File: src/rtl/i2c_reg_bank_pkg.sv
// Shared types and constants for the I2C register-bank stage.
// States, the read-back value for unmapped addresses and the pointer width.
package i2c_pkg;
  typedef enum logic [1:0] {IDLE, PTR, WRITE, READ} i2c_rb_state_t;
  localparam int         PTR_W    = 8;
  localparam logic [7:0] BAD_READ = 8'hFF;
endpackage

File: src/rtl/i2c_reg_bank_if.sv
// Byte-event bus between the SCL-clocked I2C peripheral and the register bank.
// The peripheral is the master and the register bank is the slave.
interface i2c_reg_bank_if;
  logic [7:0] rx_byte;
  logic       rx_tgl;
  logic       tx_tgl;
  logic       start_tgl;
  logic       rw;
  logic [7:0] tx_byte;

  modport master (output rx_byte, rx_tgl, tx_tgl, start_tgl, rw, input tx_byte);
  modport slave  (input rx_byte, rx_tgl, tx_tgl, start_tgl, rw, output tx_byte);
endinterface

File: src/rtl/i2c_reg_bank_toggle_sync.sv
// Brings an SCL-domain toggle into clk: a 2-FF synchronizer plus an edge-detect flop.
// pulse_o is high for one clk, with the edge between the 2nd and 3rd stages.
module toggle_sync (
  input  logic clk,
  input  logic rst,
  input  logic tgl_i,
  output logic pulse_o
);
  logic [2:0] sync_q;

  always_ff @(posedge clk or posedge rst) begin
    if (rst) sync_q <= '0;
    else     sync_q <= {sync_q[1:0], tgl_i};
  end

  assign pulse_o = sync_q[1] ^ sync_q[2];
endmodule

File: src/rtl/i2c_reg_bank.sv
// Register file behind the I2C peripheral: pointer decode, control registers with
// write strobes, and a registered read mux that drives the next transmitted byte.
module i2c_reg_bank
  import i2c_pkg::*;
#(
  parameter int         NUM_RW    = 4,
  parameter int         NUM_RO    = 4,
  parameter logic [7:0] RESET_VAL = 8'h00
) (
  input  logic                clk,
  input  logic                rst,
  i2c_reg_bank_if.slave       bus,
  output logic [8*NUM_RW-1:0] ctrl_regs,
  output logic [NUM_RW-1:0]   wr_strobe,
  input  logic [8*NUM_RO-1:0] status_in
);
  logic start_p, rx_p, tx_p;

  toggle_sync u_start_sync (.clk(clk), .rst(rst), .tgl_i(bus.start_tgl), .pulse_o(start_p));
  toggle_sync u_rx_sync    (.clk(clk), .rst(rst), .tgl_i(bus.rx_tgl),    .pulse_o(rx_p));
  toggle_sync u_tx_sync    (.clk(clk), .rst(rst), .tgl_i(bus.tx_tgl),    .pulse_o(tx_p));

  // rw is level-stable around start_tgl, so a plain 2-FF pair lines it up with start_p.
  logic [1:0] rw_sync_q;
  always_ff @(posedge clk or posedge rst) begin
    if (rst) rw_sync_q <= '0;
    else     rw_sync_q <= {rw_sync_q[0], bus.rw};
  end

  i2c_rb_state_t       state_q;
  logic [PTR_W-1:0]    ptr_q;
  logic [7:0]          ctrl_q [NUM_RW];
  logic [NUM_RW-1:0]   wr_strobe_q;
  logic [7:0]          tx_byte_q;
  logic [7:0]          tx_byte_d;

  always_comb begin
    tx_byte_d = BAD_READ;
    for (int k = 0; k < NUM_RW; k++) begin
      if (ptr_q == PTR_W'(k)) tx_byte_d = ctrl_q[k];
    end
    for (int k = 0; k < NUM_RO; k++) begin
      if (ptr_q == PTR_W'(NUM_RW + k)) tx_byte_d = status_in[8*k +: 8];
    end
  end

  // start_p is decoded first so a coincident rx_p/tx_p is discarded.
  always_ff @(posedge clk or posedge rst) begin
    if (rst) begin
      state_q     <= IDLE;
      ptr_q       <= '0;
      wr_strobe_q <= '0;
      tx_byte_q   <= '0;
      for (int k = 0; k < NUM_RW; k++) ctrl_q[k] <= RESET_VAL;
    end else begin
      wr_strobe_q <= '0;
      tx_byte_q   <= tx_byte_d;
      if (start_p) begin
        state_q <= rw_sync_q[1] ? READ : PTR;
      end else begin
        case (state_q)
          PTR: begin
            if (rx_p) begin
              ptr_q   <= bus.rx_byte;
              state_q <= WRITE;
            end
          end
          WRITE: begin
            if (rx_p) begin
              for (int k = 0; k < NUM_RW; k++) begin
                if (ptr_q == PTR_W'(k)) begin
                  ctrl_q[k]      <= bus.rx_byte;
                  wr_strobe_q[k] <= 1'b1;
                end
              end
              ptr_q <= ptr_q + 1'b1;
            end
          end
          READ: begin
            if (tx_p) ptr_q <= ptr_q + 1'b1;
          end
          default: ;
        endcase
      end
    end
  end

  for (genvar gi = 0; gi < NUM_RW; gi++) begin : g_ctrl_out
    assign ctrl_regs[8*gi +: 8] = ctrl_q[gi];
  end

  assign wr_strobe   = wr_strobe_q;
  assign bus.tx_byte = tx_byte_q;
endmodule
File: src/flat_wrapper.sv
// flat-port wrapper written by rule: the top's interface ports become plain ports
module i2c_reg_bank_flat import i2c_pkg::*;
#(
  parameter int         NUM_RW    = 4,
  parameter int         NUM_RO    = 4,
  parameter logic [7:0] RESET_VAL = 8'h00
)
  (clk, rst, ctrl_regs, wr_strobe, status_in, bus_rx_byte, bus_rx_tgl, bus_tx_tgl, bus_start_tgl, bus_rw, bus_tx_byte);
  i2c_reg_bank_if bus_i ();
  input  logic clk;
  input  logic rst;
  output logic [8*NUM_RW-1:0] ctrl_regs;
  output logic [NUM_RW-1:0] wr_strobe;
  input  logic [8*NUM_RO-1:0] status_in;
  input wire logic [$bits(bus_i.rx_byte)-1:0] bus_rx_byte;
  input wire logic [$bits(bus_i.rx_tgl)-1:0] bus_rx_tgl;
  input wire logic [$bits(bus_i.tx_tgl)-1:0] bus_tx_tgl;
  input wire logic [$bits(bus_i.start_tgl)-1:0] bus_start_tgl;
  input wire logic [$bits(bus_i.rw)-1:0] bus_rw;
  output wire logic [$bits(bus_i.tx_byte)-1:0] bus_tx_byte;
  assign bus_i.rx_byte = bus_rx_byte;
  assign bus_i.rx_tgl = bus_rx_tgl;
  assign bus_i.tx_tgl = bus_tx_tgl;
  assign bus_i.start_tgl = bus_start_tgl;
  assign bus_i.rw = bus_rw;
  assign bus_tx_byte = bus_i.tx_byte;
  i2c_reg_bank #(.NUM_RW(NUM_RW), .NUM_RO(NUM_RO), .RESET_VAL(RESET_VAL)) u_core (.clk(clk), .rst(rst), .bus(bus_i), .ctrl_regs(ctrl_regs), .wr_strobe(wr_strobe), .status_in(status_in));
endmodule
File: config.mk
export PLATFORM = asap7
export DESIGN_NAME = i2c_reg_bank_flat
export DESIGN_NICKNAME = d
export VERILOG_FILES = /design/src/rtl/i2c_reg_bank_pkg.sv /design/src/rtl/i2c_reg_bank_if.sv /design/src/rtl/i2c_reg_bank_toggle_sync.sv /design/src/rtl/i2c_reg_bank.sv /design/src/flat_wrapper.sv
export SDC_FILE = /design/constraint.sdc
export NUM_CORES = 1
export LEC_CHECK = 0
export ABC_AREA = 1
export BUFFER_PORTS_ARGS = -buffer_cell BUFx2_ASAP7_75t_R
export CAP_MARGIN = 20
export CORE_UTILIZATION = 51
export CORNER = BC
export CTS_BUF_LIST = BUFx4_ASAP7_75t_R BUFx8_ASAP7_75t_R BUFx16f_ASAP7_75t_R
export DETAILED_ROUTE_END_ITERATION = 10
export PLACE_DENSITY = 0.82
export SLEW_MARGIN = 20
export SYNTH_ARGS = -nofsm -noshare
export SYNTH_HDL_FRONTEND = slang
export SYNTH_SLANG_ARGS = --single-unit
export TNS_END_PERCENT = 50
File: constraint.sdc
# times in ps, capacitances in fF
create_clock -name clk -period 200 [get_ports clk]
set_input_delay 30 -clock clk [delete_from_list [all_inputs] [get_ports clk]]
set_output_delay 30 -clock clk [all_outputs]
set_load 5 [all_outputs]
==> results of run 1 <==
==> cell usage after synthesis, types with 2 or more instances <==
| cell | number | area, um^2 |
|---|---|---|
| AOI21x1 | 4 | 0.467 |
| NAND2x2 | 5 | 0.729 |
| AND5x2 | 2 | 0.583 |
| NOR3x1 | 8 | 1.28 |
| NAND3x1 | 17 | 2.73 |
| AND2x2 | 11 | 0.962 |
| INVx2 | 2 | 0.117 |
| BUFx3 | 4 | 0.350 |
| NOR2x1 | 51 | 4.46 |
| OAI22x1 | 2 | 0.292 |
| BUFx6f | 5 | 0.729 |
| NOR2x2 | 5 | 0.729 |
| NAND2x1 | 23 | 2.01 |
| DFFASRHQNx1 | 65 | 24.6 |
| XOR2x2 | 3 | 0.481 |
| NAND3x2 | 3 | 0.875 |
| OR2x2 | 8 | 0.700 |
| AND3x1 | 12 | 1.05 |
| AO21x1 | 38 | 3.32 |
| AO21x2 | 5 | 0.510 |
| INVx1 | 66 | 2.89 |
| OA21x2 | 5 | 0.510 |
| OAI21x1 | 33 | 3.85 |
==> worst min-delay path by stage <==
stage / start / to / slack [ps]
after floorplan: bus_rw / u_core.rw_sync_q[0] / 20
after global routing: bus_rx_byte[1] / u_core.ctrl_regs[9] / 0.1
after detailed placement: bus_start_tgl / u_core.u_start_sync.sync_q[0] / 31
final: bus_rx_byte[6] / u_core.ctrl_regs[30] / 2
after CTS: bus_rx_byte[6] / u_core.ctrl_regs[30] / 1
after global placement: bus_tx_tgl / u_core.u_tx_sync.sync_q[0] / 31
==> metal layers <==
layer,wire length (um),vias to the layer above,track usage
M7,0,-,0
M6,0,0,0
M5,46,0,0.0395
M4,165,51,0.0334
M3,602,309,0.203
M2,412,2260,0.222
M1,-,1587,-
==> repair_timing <==
item,in CTS,in global routing
pin swaps,0,13
setup endpoints to repair,21,27
setup buffers,6,11
hold buffers,26,0
hold endpoints to repair,15,0
gates resized for setup,0,9
==> per-stage QoR <==
| stage | power [mW] | hold slack (ps) |
|---|---|---|
| 6_report | 1.73 | 2.36 |
| 5_1_grt | 1.79 | 0.125 |
| 4_1_cts | 1.70 | 1.48 |
| 3_5_place_dp | 1.36 | 31.1 |
| 3_3_place_gp | 1.35 | 31.1 |
| 2_1_floorplan | 1.18 | 20.0 |
==> layout by cell type (no fill, tap or decap), drive strengths merged, types with 12 or more instances in the layout <==
cell type,n
INV,75
NAND2,28
OAI21,33
BUF,163
NOR2,56
AND3,12
DFFASRHQN,65
AO21,43
TIEHI,65
NAND3,20
==> state kept, by name, indices dropped and copies added, names as in the netlist <==
name / flops
u_core.ctrl_regs: 32
u_core.rw_sync_q: 2
u_core.u_tx_sync.sync_q: 3
u_core.ptr_q: 8
u_core.u_rx_sync.sync_q: 3
u_core.bus.tx_byte: 8
u_core.state_q: 2
u_core.u_start_sync.sync_q: 3
u_core.wr_strobe: 4
==> cell type report <==
class                   count  area, um^2  share of cell area
flip-flops and latches     65        24.6               0.336
inverters                  70        3.24              0.0441
clock inverters             5       0.379             0.00517
tie cells                  65        2.84              0.0387
multi-input cells         239        26.4               0.360
well taps                  76        2.22              0.0302
repair buffers            153        12.6               0.171
clock buffers              10        1.09              0.0149
==> where the power goes <==
part / switching [mW] / internal, mW / total (mW) / leakage [nW]
sequential: 0.0555 / 0.465 / 0.521 / 7.09
clock: 0.187 / 0.142 / 0.329 / 1.10
combinational: 0.519 / 0.362 / 0.881 / 32.8
total: 0.761 / 0.969 / 1.73 / 41.0
==> logic make-up after synthesis <==
group,after synthesis,synth area share
and+or+nand+nor,147,0.295
xor gates and xnor gates,3,0.00869
buffers and inverters,81,0.0827
AOI/OAI and AO/OA,89,0.168
DFF,65,0.445
other,1,0.000790
==> flow_summary.ini, run 1 <==
[global_routing]
grt_pass1_wl_um = 1960
grt_pass1_vias = 3946
grt_remaining_overflow = 0
grt_max_degree = 39
grtUsageTotal = 0.101

[drt]
wire_per_inst_um = 1.80
vias_per_cell = 6.16
finalWirelength_um = 1230
num_vias = 4207
dr.pass1.iters = 2
first_iter_violations = 69
antenna_left = 0
drc_errors = 0

[critical_path]
crit_buf_inv = 1
critPathSlowestCell = DFFASRHQNx1
crit_required_ps = 232
critPathKind = reg2reg
cp_num_cells = 8
start_kind = flop
cpMostUsedCell = OAI21x1
cp-startpoint = u_core.ptr_q[7]
rr_worst_depth = 8
critPathArrivalTime_ps = 234
worstPathCellList = NAND2x1, NOR2x2, BUFx6f, NAND3x2, OAI21x1, NOR3x1, OAI21x1, OAI21x1
cp-end-kind = flop
slowest_delay_ps = 46
reg2reg_slack_ps = -1
path_delay_family = simple AND/OR/NAND/NOR gates
path_max_fanout = 8
cp-endpoint = u_core.bus.tx_byte[5]
rr_endpoint = u_core.bus.tx_byte[5]
r2r-start = u_core.ptr_q[7]

[logic_synthesis]
synth_seq_cells = 65
synth_cell_types = 32
syn_area_per_cell_um2 = 0.143
synthArstFlopShare = 1.00
synthFlopType = DFFASRHQNx1
syn-cell-area_um2 = 55.3
seq_area_frac_synth = 0.445
syn_inst = 386
yosys_warnings = 1

[floorplan]
die_x_um = 12.4
die-area_um2 = 154
row_count = 38
coreArea_um2 = 106
initial_core_util = 0.520
fp.dieH_um = 12.4
pin_count = 90

[clock_network]
cts_num_sinks = 65
clkTransAtPathRegs_ps = 17
cts_htree_levels = 3
cts_tree = done
root_buffer = BUFx4
insertion_delay_ps = 47
cts_buffers = 9
clk_path_buf_depth = 2

[sta]
tightest_slew_ps = 91.6
setup_violations = 1
timing.final.crit_share = 1.01
rsz0062_at_grt = true
fin_skew_ps = 3.02
fmax_mhz = 4970
fin_setup_tns_ps = -1.23
drv_slew = 0
post-route-min-period_ps = 201
relSlewSlack = 0.714
hold_viol_final = 0
fin_ws_ps = -1.23

[finish]
post-route-cell-area_um2 = 73.4
instances_no_fill = 683
n_antenna_cell = 0
post_route_cells_drive_above_1_share = 0.372
fillers = 542
area.growth.synth_to_final_pct = 32.6
final_core_util = 0.690
final_nets = 649

[status]
violations = negative setup slack
status = finished with violations

[power]
pwr_density_cell_nw_per_um2 = 23600
ir_worst_vdd_v = 0.00837
p_leak_nw = 41.0

[worst_hold_path]
min_path_cells = 2
holdCritPathClass = in2reg

[placed_design]
place_inst = 625
place.gp.congestion = 0.592
place_area_um2 = 67.8
dp_hpwl_um = 908
dp_slack_ps = -3.58
io_buffers = 89

[run]
drv_cap = 0
Power figures use the tool's default switching activity.
==> run 2: changes to the inputs <==
CORE_UTILIZATION = 50   (was 51)
CTS_CLUSTER_DIAMETER = 30   (was unset)
PLACE_DENSITY = 0.81   (was 0.82)
SYNTH_HIERARCHICAL = 1   (was unset)
SYNTH_MINIMUM_KEEP_SIZE = 0   (was unset)
==> flow_summary.ini, run 2 <==
[sta]
hold_viol_final = 0
tightest_slew_ps = 80.1
post-route-min-period_ps = 199
fin_skew_ps = 3.46
timing.final.crit_share = 0.997
rsz0062_at_grt = true
drv_slew = 0
fmax_mhz = 5010
relSlewSlack = 0.750
setup_violations = 0

[drt]
wire_per_inst_um = 1.72
vias_per_cell = 6.05
num_vias = 4134
drc_errors = 0
finalWirelength_um = 1170
antenna_left = 0
dr.pass1.iters = 2
first_iter_violations = 28

[global_routing]
top_usage_layer = M2
gr-usage-m4 = 0.0292
grt_pass1_wl_um = 1830
grt_pass1_vias = 3809
grt_remaining_overflow = 0
grtUsageTotal = 0.0941
use_m3 = 0.182
grt_util_m2 = 0.218
grt_max_degree = 31

[floorplan]
fp.dieH_um = 12.4
row_count = 38
pin_count = 90
initial_core_util = 0.508
die_x_um = 12.4
die-area_um2 = 154
coreArea_um2 = 106

[logic_synthesis]
syn-cell-area_um2 = 54.1
synthFlopType = DFFASRHQNx1
seq_area_frac_synth = 0.456
syn_area_per_cell_um2 = 0.137
synthAdderAreaFrac = 0
synth-compound-area-share = 0.171
syn_inst = 396
synth_simple_gate_area_share = 0.268
synth_top_area_frac = 0.456
synth_cell_types = 30
synth_area_leaders = DFFASRHQNx1 (46%), NOR2x1 (7.8%), INVx1 (6.7%)
synth_comb_area_leader = simple AND/OR/NAND/NOR gates
synthArstFlopShare = 1.00
post-synth-top-count-cell = INVx1
synth-xor-area-share = 0.0127
synth_area_leader_cell = DFFASRHQNx1
synth_seq_cells = 65
synthTopCellsByCount = INVx1 (83), DFFASRHQNx1 (65), NOR2x1 (48)
yosys_warnings = 36

[run]
drv_cap = 0

[critical_path]
start_kind = flop
cp-end-kind = flop
crit_buf_inv = 1
path_delay_family = simple AND/OR/NAND/NOR gates
critPathKind = reg2reg
crit_required_ps = 234
path_max_fanout = 13
critPathSlowestCell = OR4x2
critPathArrivalTime_ps = 233
worstPathCellList = XOR2x1, OR4x2, NOR2x2, BUFx6f, AO21x2
reg2reg_slack_ps = 0.5
slowest_delay_ps = 51

[clock_network]
root_buffer = BUFx4
clkTransAtPathRegs_ps = 18
clk_path_buf_depth = 2
cts_num_sinks = 65
insertion_delay_ps = 47
cts_htree_levels = 3
cts_buffers = 9
cts_tree = done

[finish]
final_cell_mix = BUFx2 (108), INVx1 (83), DFFASRHQNx1 (65), TIEHIx1 (65), NOR2x1 (46)
post-route-cell-area_um2 = 71.0
largest_reg_flops = 32
area.growth.synth_to_final_pct = 31.3
final_common_cell = BUFx2
final_core_util = 0.667
post_route_cells_drive_above_1_share = 0.336
n_antenna_cell = 0
final_nets = 648

[placed_design]
io_buffers = 89
dp_hpwl_um = 880
place.gp.congestion = 0.572
place_area_um2 = 66.0

[power]
ir_worst_vdd_v = 0.00713
p_leak_nw = 39.0
pwr_density_cell_nw_per_um2 = 19600

[status]
status = complete, no violations

[worst_hold_path]
holdCritPathClass = in2reg
run 2: metal layers:
metal	routed length, um	up-vias
M1	-	1562
M2	424	2233
M3	559	300
M4	154	37
M5	36	2
M6	0	0
M7	0	-
run 2: cell families (layout without fill, tap and decap cells):
kind of cell | after synthesis | in the layout
XOR/XNOR | 4 | 4
other | 4 | 65
flip-flops | 65 | 65
AO/OA/AOI/OAI | 90 | 90
AND/OR/NAND/NOR | 139 | 141
buffers and inverters | 94 | 242
run 2: where the power goes:
part | internal, mW | leakage [nW] | total [mW] | switching (mW)
Sequential | 0.434 | 7.12 | 0.497 | 0.0639
Combinational | 0.238 | 30.9 | 0.569 | 0.331
Clock | 0.126 | 1.06 | 0.322 | 0.196
Total | 0.798 | 39.0 | 1.39 | 0.591
run 2: repair_timing:
item	in CTS	in global routing
hold buffers	18	1
setup buffers	4	12
resized for setup	1	3
pin swaps	6	16
hold endpoints to repair	21	2
cloned	0	2
setup endpoints to repair	25	37
run 2: final cells by class:
class | count | area (um^2)
fill | 510 | 35.4
multi-input combinational | 235 | 24.9
sequential | 65 | 24.6
timing repair buffer | 141 | 11.2
inverter | 85 | 3.75
tie | 65 | 2.84
tap | 76 | 2.22
clock buffer | 9 | 0.919
clock inverter | 7 | 0.539
run 2: stage by stage:
step | worst slack (ps) | total power, mW | std cells | setup TNS [ps] | hold WS, ps
3_3_place_gp | 2.55 | 1.03 | 630 | 0 | 30.9
6_report | 0.544 | 1.39 | 683 | 0 | 0.899
4_1_cts | -0.703 | 1.36 | 668 | -1.01 | 0.847
5_1_grt | -4.31 | 1.43 | 683 | -40.7 | 0.0187
2_1_floorplan | -9.37 | 0.911 | 457 | -9.37 | 20.0
3_5_place_dp | -1.94 | 1.04 | 630 | -6.40 | 31.1
run 2: worst paths after layout:
check / from / endpoint / cells after the start
worst max-delay path: u_core/u_start_sync/sync_q[1] / u_core/ctrl_regs[8] / 5
max in group asynchronous: rst / u_core/ctrl_regs[10] / 4
worst max register to register: u_core/u_start_sync/sync_q[1] / u_core/ctrl_regs[8] / 5
worst min-delay path: bus_rx_byte[4] / u_core/ctrl_regs[28] / 2
worst min register to register: u_core/u_tx_sync/sync_q[0] / u_core/u_tx_sync/sync_q[1] / 1
min in group asynchronous: rst / u_core/u_tx_sync/sync_q[0] / 4
run 2: worst reg2reg max path, stage delays in order, from the launching register on:
cell,delay (ps)
DFFASRHQNx1,50
XOR2x1,27
OR4x2,51
NOR2x2,17
BUFx6f,20
AO21x2,21
